===== src/rtl/exec_ctrl.sv =====
// Execute-stage controller with an 8-entry register file that drives a registered ALU.
// Optional feature: define EXEC_CTRL_OVERLAP_EN to accept the next instruction during writeback.
module exec_ctrl #(
    parameter int WORD_SIZE = 16,
    parameter int NUM_REGS  = 8
) (
    input  logic                 clk,
    input  logic                 rst_n,
    input  logic                 instr_valid,
    output logic                 instr_ready,
    input  logic [2:0]           instr_op,
    input  logic [2:0]           instr_rd,
    input  logic [2:0]           instr_rs1,
    input  logic [2:0]           instr_rs2,
    input  logic                 instr_imm_sel,
    input  logic [WORD_SIZE-1:0] instr_imm,
    output logic [2:0]           alu_op,
    output logic [WORD_SIZE-1:0] alu_in1,
    output logic [WORD_SIZE-1:0] alu_in2,
    output logic                 alu_enable,
    input  logic [WORD_SIZE-1:0] alu_out,
    output logic                 done,
    output logic [2:0]           done_rd,
    output logic [WORD_SIZE-1:0] done_data,
    input  logic [2:0]           dbg_addr,
    output logic [WORD_SIZE-1:0] dbg_data
);

    localparam logic [1:0] S_IDLE = 2'd0;
    localparam logic [1:0] S_EXEC = 2'd1;
    localparam logic [1:0] S_WB   = 2'd2;

    logic [1:0]           state_q, state_d;
    logic                 ready_q, ready_d;
    logic [2:0]           op_q, op_d;
    logic [2:0]           rd_q, rd_d;
    logic [2:0]           rs1_q, rs1_d;
    logic [2:0]           rs2_q, rs2_d;
    logic                 imm_sel_q, imm_sel_d;
    logic [WORD_SIZE-1:0] imm_q, imm_d;
    logic [WORD_SIZE-1:0] regs_q [NUM_REGS];
    logic [WORD_SIZE-1:0] regs_d [NUM_REGS];
    logic                 accept;
    logic                 ready_state;

    // ready_q keeps instr_ready low while reset is asserted, even though the FSM sits in IDLE.
    always_comb begin
        ready_state = (state_q == S_IDLE);
`ifdef EXEC_CTRL_OVERLAP_EN
        if (state_q == S_WB) begin
            ready_state = 1'b1;
        end
`endif
    end

    assign instr_ready = ready_q && ready_state;
    assign accept      = instr_valid && instr_ready;

    always_comb begin
        ready_d   = 1'b1;
        state_d   = state_q;
        op_d      = op_q;
        rd_d      = rd_q;
        rs1_d     = rs1_q;
        rs2_d     = rs2_q;
        imm_sel_d = imm_sel_q;
        imm_d     = imm_q;
        case (state_q)
            S_IDLE:  if (accept) state_d = S_EXEC;
            S_EXEC:  state_d = S_WB;
            S_WB:    state_d = accept ? S_EXEC : S_IDLE;
            default: state_d = S_IDLE;
        endcase
        if (accept) begin
            op_d      = instr_op;
            rd_d      = instr_rd;
            rs1_d     = instr_rs1;
            rs2_d     = instr_rs2;
            imm_sel_d = instr_imm_sel;
            imm_d     = instr_imm;
        end
    end

    // Register 0 is never written so it stays at its reset value of zero.
    always_comb begin
        for (int i = 0; i < NUM_REGS; i++) begin
            regs_d[i] = regs_q[i];
            if ((state_q == S_WB) && (rd_q == 3'(i)) && (i != 0)) begin
                regs_d[i] = alu_out;
            end
        end
    end

    always_ff @(posedge clk or negedge rst_n) begin
        if (!rst_n) begin
            state_q   <= S_IDLE;
            ready_q   <= 1'b0;
            op_q      <= '0;
            rd_q      <= '0;
            rs1_q     <= '0;
            rs2_q     <= '0;
            imm_sel_q <= 1'b0;
            imm_q     <= '0;
            for (int i = 0; i < NUM_REGS; i++) begin
                regs_q[i] <= '0;
            end
        end else begin
            state_q   <= state_d;
            ready_q   <= ready_d;
            op_q      <= op_d;
            rd_q      <= rd_d;
            rs1_q     <= rs1_d;
            rs2_q     <= rs2_d;
            imm_sel_q <= imm_sel_d;
            imm_q     <= imm_d;
            for (int i = 0; i < NUM_REGS; i++) begin
                regs_q[i] <= regs_d[i];
            end
        end
    end

    always_comb begin
        alu_enable = 1'b0;
        alu_op     = '0;
        alu_in1    = '0;
        alu_in2    = '0;
        if (state_q == S_EXEC) begin
            alu_enable = 1'b1;
            alu_op     = op_q;
            alu_in1    = regs_q[rs1_q];
            alu_in2    = imm_sel_q ? imm_q : regs_q[rs2_q];
        end
    end

    assign done      = (state_q == S_WB);
    assign done_rd   = done ? rd_q : 3'd0;
    assign done_data = done ? alu_out : '0;
    assign dbg_data  = (dbg_addr == 3'd0) ? '0 : regs_q[dbg_addr];

endmodule


===== config.mk =====
export PLATFORM = asap7
export DESIGN_NAME = exec_ctrl
export DESIGN_NICKNAME = d
export VERILOG_FILES = /design/src/rtl/exec_ctrl.sv
export SDC_FILE = /design/constraint.sdc
export NUM_CORES = 1
export LEC_CHECK = 0
export ABC_AREA = 1
export BUFFER_PORTS_ARGS = -buffer_cell BUFx2_ASAP7_75t_R
export CAP_MARGIN = 5
export CELL_PAD_IN_SITES_DETAIL_PLACEMENT = 0
export CELL_PAD_IN_SITES_GLOBAL_PLACEMENT = 1
export CORE_UTILIZATION = 52
export CORNER = TC
export CTS_CLUSTER_SIZE = 40
export DETAILED_ROUTE_END_ITERATION = 6
export PLACE_DENSITY = 0.95
export SYNTH_ARGS = -nofsm -noshare
export SYNTH_HDL_FRONTEND = slang
export SYNTH_SLANG_ARGS = --single-unit

===== constraint.sdc =====
# times in ps, capacitances in fF
create_clock -name clk -period 563 [get_ports clk]
set_input_delay 56.3 -clock clk [delete_from_list [all_inputs] [get_ports clk]]
set_output_delay 56.3 -clock clk [all_outputs]
set_load 1 [all_outputs]

==> results.py, run 1 <==
metrics = {
    "status": {
        "status": "complete, but fails checks",
        "violations": "hold timing",
    },
    "layout": {
        "final_cell_area_um2": 173,
        "syn2layout_area_growth_pct": 11.5,
        "layout-drive-gt1-share_pct": 26.0,
        "fin_cells": 1536,
        "fin_nets": 1448,
        "diodes": 0,
    },
    "job": {
        "drv_cap": 0,
    },
    "placed_design": {
        "gp_congestion": 0.561,
        "dp_hpwl_um": 2510,
        "io_buffers": 123,
        "place_inst": 1486,
        "placed_area_um2": 166,
    },
    "floorplanning": {
        "die_w_um": 19.3,
        "core_region_area_um2": 293,
        "start_util_pct": 52.8,
        "fp.dieH_um": 19.3,
        "pin_count": 124,
        "die_area_um2": 371,
        "row_count": 63,
    },
    "sta": {
        "finalMaxSlewViolations": 0,
        "timing.hold.ws_ps": -0.291,
        "period_minus_slack_ps": 523,
        "fin_skew_ps": 6.28,
        "grt_setup_unrepaired": "false",
        "fin_tns_setup_ps": 0,
        "setup_viol": 0,
        "fin_crit_sh_pct": 92.8,
        "max_slew_margin_pct": 17.3,
        "max_freq_mhz": 1910,
        "worst_pin_slew_ps": 265,
        "hold_violations": 1,
    },
    "route": {
        "ant_nets": 0,
        "wire_per_inst_um": 2.56,
        "vias_per_cell": 7.91,
        "initialDrtViolationCount": 217,
        "drt_wl_total_um": 3940,
        "drc": 0,
        "drt-pass1-iter-count": 4,
        "dr_total_vias": 12149,
    },
    "logic_synthesis": {
        "async_flop_share_pct": 100,
        "synth_most_common_cell": "AO21x1",
        "synth.top_cell.area_share_pct": 35.3,
        "synth_comb_area_leader": "compound AO/OA/AOI/OAI gates",
        "synth_compound_area_share_pct": 34.5,
        "netlist_area_um2": 155,
        "yosysWarnings": 1,
        "avgSynthCellArea_um2": 0.131,
        "synth_seq_cells": 144,
        "syn_inst": 1183,
        "synth_ff_type": "DFFASRHQNx1",
        "synth-seq-area-share_pct": 35.3,
        "yosysTopAreaCell": "DFFASRHQNx1",
        "synth_xor_area_share_pct": 0,
        "synth_adder_area_share_pct": 0,
        "synth_simple_gate_area_share_pct": 23.3,
        "synth_commonest_cells": "AO21x1, NOR2x1, DFFASRHQNx1",
        "ys_types": 23,
        "synth_area_leaders": "DFFASRHQNx1, AO21x1, AOI21x1, NOR2x1, NAND2x1",
    },
    "power_and_ir_drop": {
        "p_per_area_nw_per_um2": 9140,
        "power_uw": 1580,
        "vdd_ir_drop_max_mv": 2.76,
        "leakagePower_uw": 0.114,
    },
    "worst_setup_path": {
        "crit_path_start": "state_q[0]",
        "max_stage_delay_ps": 103,
        "worst-setup-path-type": "reg -> out",
        "cp-start-kind": "flop",
        "cp.required_ps": 507,
        "crit_arrival_ps": 466,
        "r2r-start": "state_q[0]",
        "cp_slowest_cell": "DFFASRHQNx1",
        "crit_chain": "BUFx3, NOR2x2, INVx2, AOI21x1, BUFx2",
        "cp_max_fo": 18,
        "endpoint_kind": "output pin",
        "cp_top_family": "buffers and inverters",
        "cp_num_buf_inv": 3,
    },
    "cts": {
        "cts_root_buffer": "BUFx4",
        "cts_max_level": 4,
        "clkSinkCount": 144,
        "worst_skew_pair.late_latency_ps": 87,
        "post_cts_resized": 0,
        "postCtsSetupBuffers": 0,
        "cts_hold_buf": 17,
        "clockBufferDepth": 2,
        "clkTransAtPathRegs_ps": 18,
        "numCtsBuffers": 17,
        "cts_tree": "done",
    },
    "global_route": {
        "grtUsageTotal_pct": 13.0,
        "grt_max_degree": 82,
        "overflow": 0,
        "grt_pass1_wl_um": 5980,
        "grt_pass1_vias": 10825,
    },
    "worst_hold_path": {
        "hp-class": "in -> async",
    },
}
routing by layer:
metal  up-vias  global-route usage [%]  wire length (um)
M3         991                    27.6              2040
M6           0                       0                 1
M7           -                       0                 0
M4          78                    3.21               533
M2        6798                    30.2              1290
M5           2                    2.07                74
M1        4280                       -                 -
power breakdown:
| group | switching (uW) | internal, uW |
|---|---|---|
| clock network | 137 | 149 |
| logic | 340 | 334 |
| registers | 176 | 442 |
| total | 653 | 925 |
flip-flops by register name (all words and copies together), names as in the netlist:
| name | cells |
|---|---|
| op_q | 3 |
| rs2_q | 3 |
| rd_q | 3 |
| imm_q | 16 |
| state_q | 2 |
| regs_q | 112 |
| rs1_q | 3 |
| ready_q | 1 |
| imm_sel_q | 1 |
worst register-to-register path, stage by stage, from the launching register on:
cell         delay [ps]
DFFASRHQNx1         104
AND3x1               84
NAND2x2              92
NAND2x1              60
OA21x2               27
metrics by stage:
step           hold slack (ps)  worst slack [ps]  util [%]
2_1_floorplan             35.1               290         -
3_3_place_gp              68.9               149      56.7
3_5_place_dp              69.3               143      56.7
4_1_cts                   1.26              49.3      58.9
5_1_grt                 0.0205              27.1      58.9
6_report                -0.291              40.3      58.9
logic make-up after synthesis:
family | after synthesis
AO/OA/AOI/OAI | 493
AND/OR/NAND/NOR | 405
buffers and inverters | 140
other | 1
flip-flops | 144
worst paths after layout:
check | endpoint | slack [ps] | cells past startpoint
min | imm_q[5] | -0.3 | 2
min in group clk | rd_q[1] | 1 | 3
max in group asynchronous | regs_q[37] | 423 | 3
max | alu_in2[9] | 40 | 5
max reg2reg | imm_q[6] | 176 | 4
min reg2reg | imm_q[8] | 69 | 2
layout make-up:
class / count / area (um2)
Clock buffer: 19 / 3.72
Clock inverter: 13 / 1.50
Fill cell: 1612 / 120
Inverter: 39 / 1.90
Multi-Input combinational cell: 898 / 89.5
Sequential cell: 144 / 54.6
Tap cell: 126 / 3.67
Tie cell: 145 / 6.34
Timing Repair Buffer: 152 / 11.4
placed cells by master, fill, tap and decap left out, drive strengths merged, types with 32 or more instances in the layout:
master and instances:
BUF 171, AO21 157, NOR2 151, TIEHI 145, DFFASRHQN 144, NAND2 136
AOI21 112, OAI21 96, OA21 96, AND3 53, INV 51, AND2 49
AOI211 32
No activity file was read; power rests on OpenSTA's default activity.
==> inputs of run 2 (changes only) <==
CELL_PAD_IN_SITES_DETAIL_PLACEMENT = 1   (was 0)
CORE_UTILIZATION = 43   (was 52)
PLACE_DENSITY = 0.85   (was 0.95)
clock period = 430 ps   (was 563 ps; I/O delays follow)
==> run 2 against run 1 <==
The flow now finishes without violations; combinational power up 35%; setup slack got worse by 23 ps; utilization decreased by 8.0 points; flip-flop and latch count unchanged; sequential power grew 31%; clock-buffer cell count increased by 8; largest power group unchanged.
==> results.py, run 2 (same netlist as run 1, synthesis figures left out) <==
metrics = {
    "floorplanning": {
        "fp.dieH_um": 21.0,
        "pin_count": 124,
        "die_w_um": 21.0,
        "row_count": 69,
        "core_region_area_um2": 352,
        "die_area_um2": 440,
        "start_util_pct": 44.0,
    },
    "global_route": {
        "grtUsageTotal_pct": 12.7,
        "grt_use_m2_pct": 28.3,
        "grt_use_m4_pct": 3.16,
        "grt_pass1_vias": 11854,
        "grt_pass1_wl_um": 6830,
        "top_usage_layer": "M2",
        "m3_usage_pct": 27.7,
        "grt_max_degree": 65,
        "overflow": 0,
    },
    "placed_design": {
        "dp_hpwl_um": 3020,
        "place_inst": 1525,
        "io_buffers": 123,
        "placed_area_um2": 169,
        "gp_congestion": 0.573,
    },
    "route": {
        "vias_per_cell": 7.80,
        "initialDrtViolationCount": 272,
        "wl_m3_um": 2370,
        "m2Wirelength_um": 1540,
        "drt-pass1-iter-count": 4,
        "drt_wl_total_um": 4540,
        "drc": 0,
        "ant_nets": 0,
        "dr_total_vias": 12637,
        "dr_wl_m4_um": 549,
        "wire_per_inst_um": 2.80,
    },
    "layout": {
        "largest_register": "regs_q",
        "syn2layout_area_growth_pct": 15.9,
        "fin_nets": 1522,
        "fin_cells": 1620,
        "n_fill_cell": 2446,
        "layout-drive-gt1-share_pct": 29.7,
        "fin_util_pct": 50.9,
        "largest_register_ff_count": 112,
        "reg.largest.list": "regs_q: 112 flops, imm_q: 16 flops",
        "final_cell_area_um2": 179,
        "layout_commonest_cell": "BUFx2",
        "diodes": 0,
        "mostFrequentLayoutCells": "BUFx2, AO21x1, NOR2x1",
    },
    "cts": {
        "cts_max_level": 4,
        "numCtsBuffers": 17,
        "clockBufferDepth": 2,
        "clkTransAtPathRegs_ps": 15,
        "worst_skew_pair.late_latency_ps": 86,
        "cts_root_buffer": "BUFx4",
        "clkSinkCount": 144,
        "cts_tree": "done",
    },
    "power_and_ir_drop": {
        "internal-power_uw": 1260,
        "p_sw_uw": 850,
        "switching_share_pct": 40.3,
        "p_per_area_nw_per_um2": 11800,
        "seqPwrFrac_pct": 38.4,
        "clockPowerShare_pct": 18.4,
        "pwr-share-comb_pct": 43.1,
        "leakagePower_uw": 0.123,
        "vdd_ir_drop_max_mv": 3.71,
    },
    "worst_hold_path": {
        "hold_path.startpoint": "instr_op[0]",
        "hold_path_depth": 4,
        "hold_end": "op_q[0]",
        "hp-class": "in -> reg",
    },
    "worst_setup_path": {
        "reg2reg_slack_ps": 86,
        "worst_r2r_endpoint": "regs_q[24]",
        "cp.required_ps": 387,
        "endpoint_kind": "output pin",
        "reg2reg_depth": 6,
        "r2r-start": "state_q[1]",
        "crit_arrival_ps": 369,
        "cp_max_fo": 28,
        "worst-setup-path-type": "reg -> out",
        "cp-start-kind": "flop",
    },
    "job": {
        "drv_cap": 0,
    },
    "sta": {
        "fin_tns_setup_ps": 0,
        "fin_skew_ps": 5.17,
        "period_minus_slack_ps": 412,
        "setup_viol": 0,
        "hold_violations": 0,
        "grt_setup_unrepaired": "false",
        "max_slew_margin_pct": 42.7,
        "finalMaxSlewViolations": 0,
        "worst_pin_slew_ps": 183,
        "max_freq_mhz": 2430,
        "fin_crit_sh_pct": 95.9,
    },
    "status": {
        "status": "finished, final reports clean",
    },
}
## run 2: worst max path at each step
| stage | start | end | slack, ps | depth (start not counted) |
|---|---|---|---|---|
| after floorplan | state_q[1] | alu_in2[10] | 170 | 5 |
| after global placement | state_q[0] | alu_in2[9] | 92 | 5 |
| after detailed placement | state_q[0] | alu_in2[7] | 86 | 5 |
| after CTS | state_q[0] | alu_in2[7] | 8 | 5 |
| after global routing | rs2_q[0] | alu_in2[5] | 4 | 8 |
| final | rs2_q[0] | alu_in2[9] | 18 | 8 |
## run 2: critical path: stages, from the launching register on
cell and delay (ps):
DFFASRHQNx1 75, INVx2 15, BUFx4 61, NAND2x1 19, NAND2x1 20, AOI21x1 14
NAND2x1 28, AOI21x1 13, BUFx2 24
## run 2: per-layer routing
metal  vias to the layer above  part of all wire (%)
M1                        4426                     -
M2                        7175                    34
M6                           0                     0
M4                          87                    12
M5                           0                   1.9
M7                           -                     0
M3                         949                    52
## run 2: stage by stage
| step | total power, uW | setup slack, ps | hold WS, ps |
|---|---|---|---|
| 6_report | 2110 | 17.7 | 7.59 |
| 5_1_grt | 2180 | 3.56 | 0.329 |
| 4_1_cts | 2100 | 7.57 | 2.55 |
| 3_5_place_dp | 1710 | 85.6 | 69.7 |
| 3_3_place_gp | 1680 | 92.3 | 69.2 |
| 2_1_floorplan | 1550 | 170 | 21.8 |
## run 2: final cells by class
| type | instances | area, um2 | area share, % |
|---|---|---|---|
| inverter | 39 | 1.92 | 1.07 |
| timing repair buffer | 226 | 17.7 | 9.88 |
| sequential | 144 | 54.6 | 30.4 |
| tap | 138 | 4.02 | 2.24 |
| clock buffer | 27 | 4.97 | 2.77 |
| tie | 145 | 6.34 | 3.54 |
| clock inverter | 3 | 0.219 | 0.122 |
| multi-input combinational | 898 | 89.6 | 49.9 |
## run 2: power by group through the flow
stage	logic, uW	registers (uW)	clock network, uW
after floorplan	773	775	0
after global placement	873	812	0
after detailed placement	890	815	0
after CTS	904	808	391
after global routing	950	822	404
final	910	810	389
## run 2: timing repair
| action | CTS | global route |
|---|---|---|
| endpoints found under the hold margin | 197 | 0 |
| hold buffers | 64 | 0 |
| setup endpoints to repair | 19 | 17 |
| gates resized for setup | 2 | 2 |
| setup buffers | 0 | 1 |
==> inputs of run 3 (changes only) <==
MAX_ROUTING_LAYER = M5   (was not set)
==> run 3 against run 2 <==
Clock skew grew 0.63 ps; die area is the same; flip-flop and latch count is the same; setup slack lost 2.2 ps; utilization is essentially flat; power grew 0.27%; worst hold slack lost 0.75 ps; critical path depth is the same; sequential power is essentially flat.
==> results.py, run 3 (same netlist as run 1, synthesis figures left out) <==
metrics = {
    "status": {
        "status": "finished, final reports clean",
    },
    "layout": {
        "fin_nets": 1523,
        "final_cell_area_um2": 180,
        "reg.largest.list": "regs_q: 112 flops, imm_q: 16 flops",
        "largest_register": "regs_q",
        "layout-drive-gt1-share_pct": 29.7,
        "syn2layout_area_growth_pct": 16.0,
        "layout_commonest_cell": "BUFx2",
        "diodes": 0,
        "largest_register_ff_count": 112,
        "mostFrequentLayoutCells": "BUFx2, AO21x1, NOR2x1",
    },
    "sta": {
        "max_freq_mhz": 2410,
        "hold_violations": 0,
        "fin_crit_sh_pct": 96.4,
        "timing.hold.ws_ps": 6.84,
        "fin_skew_ps": 5.81,
        "period_minus_slack_ps": 415,
        "max_slew_margin_pct": 34.0,
        "setup_viol": 0,
        "fin_tns_setup_ps": 0,
        "worst_pin_slew_ps": 211,
        "finalMaxSlewViolations": 0,
        "layout_setup_ws_ps": 15.5,
    },
    "worst_setup_path": {
        "cp.required_ps": 387,
        "worst-setup-path-type": "reg -> out",
        "crit_path_start": "rs2_q[0]",
        "cp_common_cell": "NOR2x1",
        "crit_chain": "INVx2, BUFx4, NOR2x1, NOR2x1, OAI21x1, NAND2x1, AOI21x1, BUFx2",
        "max_stage_delay_ps": 74,
        "cp-start-kind": "flop",
        "cp_top_family": "buffers and inverters",
        "cp_slowest_cell": "DFFASRHQNx1",
        "endpoint_kind": "output pin",
        "cp_num_buf_inv": 3,
        "r2r-start": "state_q[1]",
        "crit_arrival_ps": 372,
        "cp_max_fo": 28,
    },
    "power_and_ir_drop": {
        "pwr-share-comb_pct": 42.9,
        "internal-power_uw": 1260,
        "p_per_area_nw_per_um2": 11800,
        "clockPowerShare_pct": 18.7,
        "vdd_ir_drop_max_mv": 3.83,
        "p_sw_uw": 857,
        "power_uw": 2110,
        "seqPwrFrac_pct": 38.3,
        "switching_share_pct": 40.5,
        "leakagePower_uw": 0.123,
    },
    "floorplanning": {
        "core_region_area_um2": 352,
        "die_area_um2": 440,
        "pin_count": 124,
        "start_util_pct": 44.0,
        "fp.dieH_um": 21.0,
        "row_count": 69,
        "die_w_um": 21.0,
    },
    "route": {
        "initialDrtViolationCount": 237,
        "dr_total_vias": 12614,
        "ant_nets": 0,
        "drt_wl_total_um": 4540,
        "wire_per_inst_um": 2.80,
        "drc": 0,
        "drt-pass1-iter-count": 4,
        "vias_per_cell": 7.78,
    },
    "cts": {
        "cts_tree": "done",
        "clkSinkCount": 144,
        "worst_skew_pair.late_latency_ps": 88,
        "clockBufferDepth": 2,
        "numCtsBuffers": 17,
        "cts_max_level": 4,
        "cts_root_buffer": "BUFx4",
        "clkTransAtPathRegs_ps": 16,
    },
    "global_route": {
        "top_usage_layer": "M2",
        "grt_use_m4_pct": 3.18,
        "grtUsageTotal_pct": 16.5,
        "overflow": 0,
        "grt_use_m2_pct": 28.5,
        "grt_max_degree": 65,
        "m3_usage_pct": 27.4,
        "grt_pass1_vias": 11768,
        "grt_pass1_wl_um": 6790,
    },
    "worst_hold_path": {
        "hp-class": "in -> reg",
        "hold_path.startpoint": "alu_out[13]",
    },
    "placed_design": {
        "dp_hpwl_um": 3000,
        "gp_congestion": 0.620,
        "post-place-ws_ps": 85.2,
        "io_buffers": 123,
        "placed_area_um2": 169,
    },
    "job": {
        "drv_cap": 0,
    },
}
-- run 3: changes by cell type in the layout (fill, tap and decap cells not counted), sizes merged --
cell	delta
INV	+3
BUF	-2
-- run 3: cell type report --
type / count / area, um2
Clock buffer: 24 / 4.77
Clock inverter: 6 / 0.496
Tap cell: 138 / 4.02
Inverter: 39 / 1.92
Tie cell: 145 / 6.34
Timing Repair Buffer: 227 / 17.8
Sequential cell: 144 / 54.6
Multi-Input combinational cell: 898 / 89.6
Fill cell: 2465 / 173
-- run 3: worst paths after layout --
check	cells past startpoint	slack [ps]	end
max	8	15	alu_in2[5]
min	3	7	regs_q[77]
max reg2reg	6	78	regs_q[21]
min reg2reg	2	70	imm_q[6]
max in group asynchronous	4	293	imm_q[9]
min in group asynchronous	3	10	regs_q[97]
-- run 3: layer usage --
metal  vias up  wire length [um]  share of wire [%]
M6           0                 0                  0
M7           -                 0                  0
M2        7206              1570                 35
M5           0                91                2.0
M4          80               508                 11
M3         900              2370                 52
M1        4428                 -                  -
-- run 3: metrics by stage --
step / cells / utilization (%)
2_1_floorplan: 1327 / -
5_1_grt: 1621 / 51.0
3_5_place_dp: 1524 / 48.1
3_3_place_gp: 1524 / 48.1
4_1_cts: 1618 / 50.9
6_report: 1621 / 51.0
-- run 3: repair_timing --
item,4_1_cts,5_1_grt
setup endpoints to repair,18,21
gates cloned,0,0
resized for setup,2,2
hold buffers,64,1
endpoints found under the hold margin,197,1
setup buffers,0,2
-- run 3: worst reg2reg max path, stage by stage, from the launching register on --
cell and delay (ps):
DFFASRHQNx1 91, INVx4 32, AND3x1 68, NAND2x2 51
BUFx6f 47, NAND2x1 19, OA21x2 24
-- run 3: power groups by stage --
stage / combinational [uW] / sequential, uW / clock (uW)
6_report: 908 / 811 / 396
5_1_grt: 949 / 823 / 413
4_1_cts: 903 / 809 / 399
3_5_place_dp: 889 / 816 / 0
3_3_place_gp: 873 / 812 / 0
2_1_floorplan: 773 / 775 / 0
